--- src/rtl/mem_pkg.sv ---
`default_nettype none
// ============================================================================
// Module      : mem_pkg
// Description : Shared widths and response-owner encodings for mem_arb.
// Revision    : 1.0 - initial release
// ============================================================================
package mem_pkg;

   localparam int WORD_W = 32;
   localparam int MASK_W = 4;

   // One-hot {D,I} owner of the access issued in the previous cycle
   localparam logic [1:0] OWN_NONE = 2'b00;
   localparam logic [1:0] OWN_I    = 2'b01;
   localparam logic [1:0] OWN_D    = 2'b10;

endpackage : mem_pkg
`default_nettype wire

--- src/rtl/mem_arb.sv ---
`default_nettype none
// ============================================================================
// Module      : mem_arb
// Description : Fetch / load-store arbiter for a single-ported synchronous memory,
//               data-priority with a bounded fetch starvation streak.
// Revision    : 1.0 - initial release
// ============================================================================
module mem_arb
   import mem_pkg::*;
#(
   parameter int MAX_D_STREAK = 4
) (
   input  logic              clk,
   input  logic              reset,
   input  logic              i_req,
   input  logic [WORD_W-1:0] i_addr,
   output logic              i_gnt,
   output logic              i_rvalid,
   output logic [WORD_W-1:0] i_rdata,
   input  logic              d_req,
   input  logic [WORD_W-1:0] d_addr,
   input  logic [MASK_W-1:0] d_wmask,
   input  logic [WORD_W-1:0] d_wdata,
   output logic              d_gnt,
   output logic              d_rvalid,
   output logic [WORD_W-1:0] d_rdata,
   output logic [WORD_W-1:0] m_addr,
   output logic [MASK_W-1:0] m_wmask,
   output logic [WORD_W-1:0] m_wdata,
   input  logic [WORD_W-1:0] m_rdata
);

   localparam logic [3:0] c_max_streak = 4'(MAX_D_STREAK);

   logic [3:0] r_d_streak;
   logic [1:0] r_owner;
   logic       w_d_win;
   logic       w_i_gnt;
   logic       w_d_gnt;

   // Data wins unless it has already starved a pending fetch for the full streak
   always_comb begin
      w_d_win = d_req && (!i_req || (r_d_streak != c_max_streak));
      w_d_gnt = w_d_win && !reset;
      w_i_gnt = i_req && !w_d_win && !reset;
   end

   always_comb begin
      m_addr  = d_addr;
      m_wmask = '0;
      m_wdata = '0;
      if (w_d_gnt) begin
         m_wmask = d_wmask;
         m_wdata = d_wdata;
      end else if (w_i_gnt) begin
         m_addr  = i_addr;
      end
   end

   always_ff @(posedge clk) begin
      if (reset) begin
         r_d_streak <= 4'd0;
      end else if (!i_req || w_i_gnt) begin
         r_d_streak <= 4'd0;
      end else if (w_d_gnt && (r_d_streak != c_max_streak)) begin
         r_d_streak <= r_d_streak + 4'd1;
      end
   end

   always_ff @(posedge clk) begin
      if (reset) begin
         r_owner <= OWN_NONE;
      end else if (w_d_gnt) begin
         r_owner <= OWN_D;
      end else if (w_i_gnt) begin
         r_owner <= OWN_I;
      end else begin
         r_owner <= OWN_NONE;
      end
   end

   assign i_gnt    = w_i_gnt;
   assign d_gnt    = w_d_gnt;
   // Masking with reset drops a response whose grant was followed by reset
   assign i_rvalid = r_owner[0] && !reset;
   assign d_rvalid = r_owner[1] && !reset;
   assign i_rdata  = m_rdata;
   assign d_rdata  = m_rdata;

endmodule : mem_arb
`default_nettype wire

--- config.mk ---
export PLATFORM = ihp-sg13g2
export DESIGN_NAME = mem_arb
export DESIGN_NICKNAME = d
export VERILOG_FILES = /design/src/rtl/mem_pkg.sv /design/src/rtl/mem_arb.sv
export SDC_FILE = /design/constraint.sdc
export NUM_CORES = 1
export LEC_CHECK = 0
export BUFFER_PORTS_ARGS = -buffer_cell sg13g2_buf_4
export CAP_MARGIN = 25
export CORE_ASPECT_RATIO = 1.5
export CORE_UTILIZATION = 25
export CTS_BUF_LIST = sg13g2_buf_16
export CTS_CLUSTER_SIZE = 6
export DETAILED_ROUTE_END_ITERATION = 10
export GPL_TIMING_DRIVEN = 0
export SETUP_SLACK_MARGIN = 0.2
export SYNTH_ARGS = -nofsm -noshare
export SYNTH_HDL_FRONTEND = slang
export SYNTH_SLANG_ARGS = --single-unit
--- constraint.sdc ---
create_clock -name clk -period 1.5 [get_ports clk]
set_input_delay 0.075 -clock clk [delete_from_list [all_inputs] [get_ports clk]]
set_output_delay 0.075 -clock clk [all_outputs]
set_load 0.01 [all_outputs]
==> reports/qor.csv, run 1 <==
metric,value,unit
Mapped Area,4108,um2
Clock Pin Slew Worst Setup and Hold Paths,0.02,ns
Initial Utilization,25.45,%
clock latency on the worst-skew pair,0.12,ns
Overflow after GRT,0,
Bufs on Longest Clock Path,2,
layout cell share with drive strength beyond 1,38.93,%
port bufs,239,
clk_skew,0.00009677,ns
fmax,0.7855,GHz
"commonest cells after routing, fill and taps aside","245 x buf_4, 119 x buf_1, 69 x inv_1",
"CP delay by family, top",buffers and inverters,
status,"complete, no violations",
Via Count,3757,
ANT nets after route,0,
Metal4 wire length,797,um
Worst path slowest cell,dfrbpq_2,
Hold WC Path Type,input port to primary output,
Leakage Power,0.5543,uW
Total Routed Length,19.70,mm
most common cell type on the critical path,buf_16,
initial DRC count,223,
Num CTS Buffers,3,
setup TNS,0,ns
Slew @ Worst Pin,0.2205,ns
row count,41,
Synth cell types,23,
synthesized area per cell,9.487,um2
H-tree levels,1,
Max-slew headroom,91.21,%
Final Hold Fails,0,
max-fanout violation count,0,
CTS tree,done,
Ys Warns,1,
Placed Area,7896,um2
Hold Buf Count CTS,0,
ant diodes,0,
Residual DRC,0,
GR Util All Layers,9.673,%
"commonest non-fill, non-tap cell in the layout",buf_4,
routed length per placed instance,26.92,um
Worst EP required,1.42,ns
Seq cells post-synth,6,
DP HPWL,17.54,mm
First-pass DRT Iterations,4,
gpl congestion,0.6670,
area grow syn2layout,110.7,%
crit-path cells,"nand2b_1, buf_2, buf_8, buf_16, buf_16, buf_16, o21ai_1, nand4_1, buf_4",
vias per cell,5.133,
register area share after synthesis,7.155,%
type of destination of the critical path,primary output,
Setup-failing EPs final,0,
Chip Width,139.7,um
Pwr per Cell Area,155.7,nW/um2
die area,26810,um2
largest net degree at the start of global routing,9,
"IR drop worst, VDD",1.628,mV
Metal3 routed WL,7.955,mm
Root Buffer,buf_16,
initial antenna violation count,0,
WL Metal2,10.94,mm
CP Launch Type,flop,
RSZ-0062 raised after global routing,true,
Final Cycle Share,84.87,%
first-pass GRT wire length,28.72,mm
IO Pins,272,
nets@finish,870,
n_taps,0,
Fill cells,960,
number of max-cap violations,0,
crit path buf inv count,6,
Die Ht,192.0,um
Worst path max stage delay,0.18,ns
fin. max-slew vios,0,
clk sinks,6,
WP data arrival,1.20,ns
Finished Cell Area,8657,um2
crit path time final,1.273,ns
Placeable Area,16140,um2
"Power, Total",1347,uW
crit-path max FO,8,
vias in the first global route,3783,
Synth Instances,433,
Worst Setup Path Type,flop to primary output,
-- power by group --
group | internal (uW) | switching [uW] | total [uW]
combinational | 462 | 303 | 766
sequential | 222 | 0.714 | 223
clock | 290 | 68.2 | 359
total | 974 | 372 | 1350
-- final timing paths --
| check | slack [ns] | end | cells past startpoint | start |
|---|---|---|---|---|
| min reg2reg | 0.32 | r_d_streak[0] | 2 | r_d_streak[1] |
| max | 0.23 | m_addr[27] | 9 | r_d_streak[3] |
| min | 0.27 | d_rdata[5] | 2 | m_rdata[5] |
| max reg2reg | 0.53 | r_owner[0] | 6 | r_d_streak[3] |
-- registers in the layout, summed over array words and instances (netlist names) --
signal and cells:
r_d_streak 4, r_owner 2
-- worst register-to-register path, delay by kind of cell (launching register included) --
family          cells  stage delay (ns)
compound gates      1             0.08
buf+inv             3             0.36
simple gates        2             0.23
flops               1             0.18
-- routing by layer --
metal | vias up | share of wire [%] | GRT usage, %
Metal3 | 113 | 40 | 13.75
Metal2 | 1676 | 56 | 26.40
Metal5 | - | 0.036 | 0
Metal4 | 2 | 4.0 | 0.1573
Metal1 | 1966 | - | -
-- cells in the mapped netlist --
| library cell | instances | area share (%) |
|---|---|---|
| nor2b_1 | 3 | 0.66 |
| and2_1 | 32 | 7.1 |
| or4_1 | 32 | 11 |
| buf_1 | 90 | 16 |
| dfrbpq_1 | 6 | 7.2 |
| o21ai_1 | 32 | 7.1 |
| nor3_1 | 38 | 8.4 |
| nand2_1 | 33 | 5.8 |
| xnor2_1 | 1 | 0.35 |
| nand3_1 | 1 | 0.22 |
| inv_1 | 69 | 9.1 |
| buf_8 | 1 | 0.57 |
| or2_1 | 3 | 0.66 |
| tiehi | 1 | 0.18 |
| nor3_2 | 1 | 0.40 |
| nand4_1 | 32 | 8.5 |
| nand2b_1 | 3 | 0.66 |
| xor2_1 | 2 | 0.71 |
| nor2_1 | 5 | 0.88 |
| a21oi_1 | 2 | 0.44 |
| buf_4 | 7 | 2.5 |
| nand3b_1 | 32 | 9.9 |
| buf_2 | 7 | 1.5 |
-- per-stage QoR --
| stage | worst slack [ns] | std cells | hold slack (ns) | utilization [%] |
|---|---|---|---|---|
| final | 0.2270 | 732 | 0.2743 | 53.62 |
| after CTS | 0.1847 | 720 | 0.2665 | 50.94 |
| after detailed placement | 0.03352 | 716 | 0.2749 | 48.92 |
| after floorplan | 0.6055 | 438 | 0.1853 | - |
| after global routing | 0.1679 | 732 | 0.2786 | 53.62 |
| after global placement | 0.3964 | 677 | 0.2745 | 47.16 |
-- kinds of logic (layout without fill, tap and decap cells) --
logic type	after synthesis	count (layout)	share of synthesized area [%]
buf+inv	174	468	29.64
other cells	1	6	0.1767
compound gates	34	34	7.509
flops	6	6	7.155
simple gates	215	215	54.46
xor+xnor	3	3	1.060
-- cell type report --
| type | count | area [um2] | share of cell area (%) |
|---|---|---|---|
| tie | 6 | 43.55 | 0.5030 |
| inverter | 69 | 375.6 | 4.339 |
| timing repair buffer | 291 | 4202 | 48.54 |
| sequential | 6 | 301.2 | 3.479 |
| buffer | 105 | 1009 | 11.65 |
| multi-input combinational | 252 | 2589 | 29.91 |
| clock buffer | 3 | 136.1 | 1.572 |
-- what timing repair did --
action | 4_1_cts | 5_1_grt
endpoints found under the setup margin | 38 | 51
pin swaps | 10 | 15
setup buffers | 1 | 12
gates resized for setup | 38 | 32
Note: power is estimated with default switching activity, not from simulation.
==> inputs of run 2 (changes only) <==
Clock period 1.5 ns to 1.19 ns, I/O delays scaled along.
==> run 2 against run 1 <==
Compared with the run above: the flow now finishes with violations (setup timing); global-route usage rose by 0.16 points; worst setup slack worse by 0.27 ns; die area is the same; power rose by 30%; hold slack got worse by 0.031 ns; critical endpoint is now m_addr[9]; largest cell class unchanged; highest routed layer is now Metal4.
==> reports/qor.csv, run 2 (same netlist as run 1, synthesis figures left out) <==
metric,value,unit
PnR worst setup slack,-0.04441,ns
first-pass GRT wire length,29.28,mm
Residual DRC,0,
vias per cell,5.065,
status,"complete, but fails checks",
die area,26810,um2
ANT nets after route,0,
fmax,0.8101,GHz
routed length per placed instance,27.08,um
crit-path max FO,8,
number of max-cap violations,0,
initial antenna violation count,0,
initial DRC count,237,
Worst Setup Path Type,flop to primary output,
n_taps,0,
reg-to-reg startpoint,r_d_streak[1],
area grow syn2layout,129.5,%
port bufs,239,
clk sinks,6,
Hold Buf Count CTS,0,
Chip Width,139.7,um
Die Ht,192.0,um
Biggest register,r_d_streak,
RSZ-0062 raised after global routing,true,
vias in the first global route,3890,
largest registers,"r_d_streak (4), r_owner (2)",
row count,41,
failing checks,setup timing,
max-fanout violation count,0,
GR Util All Layers,9.836,%
H-tree levels,1,
Hold Slack,0.2433,ns
reg2reg end,r_owner[0],
crit path time final,1.234,ns
"IR drop worst, VDD",8.602,mV
R2R cell count,9,
Placed Area,7896,um2
final std cells w/o fill,742,
max reg flops,4,
Worst Hold Path EP,d_rdata[5],
post-layout util,58.39,%
Pwr per Cell Area,185.6,nW/um2
Clock Pin Slew Worst Setup and Hold Paths,0.02,ns
"reg-to-reg slack, setup",0.11,ns
ant diodes,0,
hold path start,m_rdata[5],
CTS tree,done,
Hold WC Path Type,input port to primary output,
Initial Utilization,25.45,%
Final Hold Fails,0,
Slew @ Worst Pin,0.2284,ns
Overflow after GRT,0,
clk_skew,0.0001301,ns
First-pass DRT Iterations,4,
Hold Crit Depth,2,
Setup-failing EPs final,19,
Num CTS Buffers,3,
type of destination of the critical path,primary output,
"commonest non-fill, non-tap cell in the layout",buf_4,
Worst EP required,1.13,ns
CP Launch Type,flop,
largest net degree at the start of global routing,9,
clock latency on the worst-skew pair,0.12,ns
setup TNS,-0.2797,ns
Finished Cell Area,9426,um2
Via Count,3758,
Final Cycle Share,103.7,%
nets@finish,880,
fin. max-slew vios,0,
Total Routed Length,20.10,mm
IO Pins,272,
Bufs on Longest Clock Path,2,
Leakage Power,0.5293,uW
Fill cells,900,
DP HPWL,17.54,mm
"commonest cells after routing, fill and taps aside","241 x buf_4, 113 x buf_1, 69 x inv_1",
Root Buffer,buf_16,
Placeable Area,16140,um2
post-placement cell count,716,
WP data arrival,1.17,ns
Max-slew headroom,90.89,%
layout cell share with drive strength beyond 1,44.20,%
gpl congestion,0.6670,
## run 2: cell type report
class                           count  area (um2)  area share, %
Timing Repair Buffer              301        4594          48.74
Clock buffer                        3       136.1          1.444
Tie cell                            6       43.55         0.4620
Buffer                            105        1190          12.63
Sequential cell                     6       299.4          3.176
Multi-Input combinational cell    252        2787          29.57
Inverter                           69       375.6          3.985
## run 2: through the flow
stage	worst slack (ns)	power, uW
floorplan	0.3110	608.4
global placement	0.1019	1166
finish	-0.04441	1749
detailed placement	-0.2610	1205
CTS	-0.05411	1719
global route	-0.08743	1836
## run 2: worst max path at each step
stage                             start         end  slack [ns]  depth (start not counted)
after floorplan           r_d_streak[0]   m_addr[1]        0.31                          6
after global placement    r_d_streak[0]  m_addr[27]        0.10                          7
after detailed placement  r_d_streak[0]   m_addr[9]       -0.26                          9
after CTS                 r_d_streak[0]   m_addr[9]       -0.05                          9
after global routing      r_d_streak[3]  m_addr[21]       -0.09                          9
final                     r_d_streak[1]   m_addr[9]       -0.04                          9
## run 2: what timing repair did
item,in CTS,in global routing
setup buffers,19,4
gates cloned,0,0
pin swaps,32,23
gates resized for setup,97,49
setup endpoints to repair,71,73
## run 2: critical path, stage by stage, from the launching register on
cell and delay [ns]:
dfrbpq_2 0.17, or2_1 0.12, buf_8 0.09, buf_16 0.07, buf_16 0.08, buf_16 0.07, buf_16 0.07, or4_1 0.21
nand4_1 0.06, buf_4 0.11
## run 2: per-layer routing
metal   track usage (%)  vias to the layer above  wire length (um)
Metal1                -                     1992                 -
Metal2            26.73                     1642             11250
Metal5                0                        -                 0
Metal4           0.4019                        0               845
Metal3            13.88                      124              7997
## run 2: where the power goes
group | switching [uW] | internal, uW
combinational | 399 | 618
clock | 85.3 | 366
sequential | 0.875 | 280
total | 485 | 1260
==> inputs of run 3 (changes only) <==
Clock period 1.19 ns to 1.3 ns, I/O delays scaled along.
==> run 3 against run 2 <==
Compared with the run above: the flow now finishes without violations; sequential share of layout area about the same; clock power fell by 7.8%; combinational power is 9% lower; largest cell class unchanged; non-clock buffer count decreased by 5; via count is 0.59% higher; critical path depth unchanged.
==> reports/qor.csv, run 3 (same netlist as run 1, synthesis figures left out) <==
metric,value,unit
Overflow after GRT,0,
setup TNS,0,ns
initial antenna violation count,0,
Total Routed Length,20.36,mm
initial DRC count,195,
Biggest register,r_d_streak,
Hold Crit Depth,2,
post-placement cell count,716,
status,"complete, no violations",
IO Pins,272,
reg2reg end,r_owner[0],
clk_skew,0.0001590,ns
Worst Setup Path Type,flop to primary output,
PnR worst setup slack,0.04839,ns
Bufs on Longest Clock Path,2,
Clock Pin Slew Worst Setup and Hold Paths,0.02,ns
area grow syn2layout,129.3,%
Root Buffer,buf_16,
Fill cells,908,
Worst setup endpoint,m_addr[9],
final std cells w/o fill,737,
most common cell type on the critical path,buf_16,
layout cell share with drive strength beyond 1,45.18,%
GR Util All Layers,9.866,%
post-layout util,58.35,%
Final Cycle Share,96.28,%
largest net degree at the start of global routing,9,
type of destination of the critical path,primary output,
Leakage Power,0.5274,uW
Via Count,3780,
First-pass DRT Iterations,4,
clock latency on the worst-skew pair,0.12,ns
gpl congestion,0.6670,
Setup-failing EPs final,0,
Finished Cell Area,9419,um2
routed length per placed instance,27.63,um
Net Switching,450.2,uW
Hold Buf Count CTS,0,
Worst EP required,1.24,ns
n_taps,0,
max reg flops,4,
first-pass GRT wire length,29.33,mm
Reg power frac,16.0,%
Initial Utilization,25.45,%
Chip Width,139.7,um
"worst slack, placed",-0.1565,ns
"commonest non-fill, non-tap cell in the layout",buf_4,
"commonest cells after routing, fill and taps aside","243 x buf_4, 110 x buf_1, 69 x inv_1",
RSZ-0062 raised after global routing,true,
WP data arrival,1.19,ns
Logic pwr share,58.0,%
crit-path max FO,8,
largest registers,"r_d_streak (4), r_owner (2)",
Max-slew headroom,90.63,%
vias per cell,5.129,
Residual DRC,0,
H-tree levels,1,
CTS tree,done,
Hold WC Path Type,input port to primary output,
clk sinks,6,
fmax,0.7990,GHz
Placeable Area,16140,um2
vias in the first global route,3874,
Final Hold Fails,0,
Slew @ Worst Pin,0.2350,ns
"reg-to-reg slack, setup",0.33,ns
Crit. Startpoint,r_d_streak[1],
DP HPWL,17.54,mm
number of max-cap violations,0,
row count,41,
"IR drop worst, VDD",1.258,mV
Worst path slowest cell,or4_1,
R2R cell count,7,
CP Launch Type,flop,
crit-path cells,"or2_1, buf_8, buf_16, buf_16, buf_16, buf_16, or4_1, nand4_1, buf_4",
Sw Ratio,28.11,%
max-fanout violation count,0,
Placed Area,7896,um2
ant diodes,0,
Die Ht,192.0,um
Num CTS Buffers,3,
die area,26810,um2
nets@finish,875,
fin. max-slew vios,0,
Int Power,1151,uW
ANT nets after route,0,
clock share of power,25.9,%
Worst path max stage delay,0.21,ns
reg-to-reg startpoint,r_d_streak[1],
port bufs,239,
Pwr per Cell Area,170.1,nW/um2
crit path time final,1.252,ns
run 3: worst min path at each step:
stage / slack, ns / endpoint / startpoint
6_report: 0.25 / d_rdata[5] / m_rdata[5]
3_5_place_dp: 0.25 / i_rdata[11] / m_rdata[11]
2_1_floorplan: 0.17 / d_rvalid / reset
5_1_grt: 0.26 / d_rdata[5] / m_rdata[5]
3_3_place_gp: 0.25 / d_rdata[25] / m_rdata[25]
4_1_cts: 0.26 / i_rdata[11] / m_rdata[11]
run 3: cell type report:
class	instances	area, um2	area share (%)
Buffer	105	1183	12.56
Timing Repair Buffer	296	4543	48.24
Inverter	69	375.6	3.988
Multi-Input combinational cell	252	2838	30.13
Tie cell	6	43.55	0.4623
Clock buffer	3	136.1	1.445
Sequential cell	6	299.4	3.179
run 3: repair_timing:
action                     4_1_cts  5_1_grt
gates cloned                     0        0
pin swaps                       30       25
resized for setup               85       63
setup buffers                   12        6
setup endpoints to repair       66       67
run 3: per-layer routing:
metal | GRT usage, % | vias up | routed length [um]
Metal5 | 0 | - | 0
Metal4 | 0.3669 | 0 | 595
Metal3 | 13.91 | 90 | 8097
Metal2 | 26.87 | 1710 | 11670
Metal1 | - | 1980 | -
run 3: power by group through the flow:
| stage | Sequential, uW | Combinational, uW | Clock [uW] |
|---|---|---|---|
| after floorplan | 258 | 299 | 0 |
| after global placement | 258 | 809 | 0 |
| after detailed placement | 258 | 845 | 0 |
| after CTS | 257 | 885 | 416 |
| after global routing | 257 | 994 | 427 |
| final | 257 | 929 | 416 |
run 3: metrics by stage:
step                hold WS [ns]  total power (uW)
detailed placement        0.2549              1103
global route              0.2586              1678
global placement          0.2545              1067
finish                    0.2543              1602
floorplan                 0.1653             556.9
CTS                       0.2555              1558
run 3: critical path: cells and delay by family, from the launching register on:
family | cells | cell delay, ns
buffers and inverters | 6 | 0.48
and+or+nand+nor | 3 | 0.40
DFF | 1 | 0.18
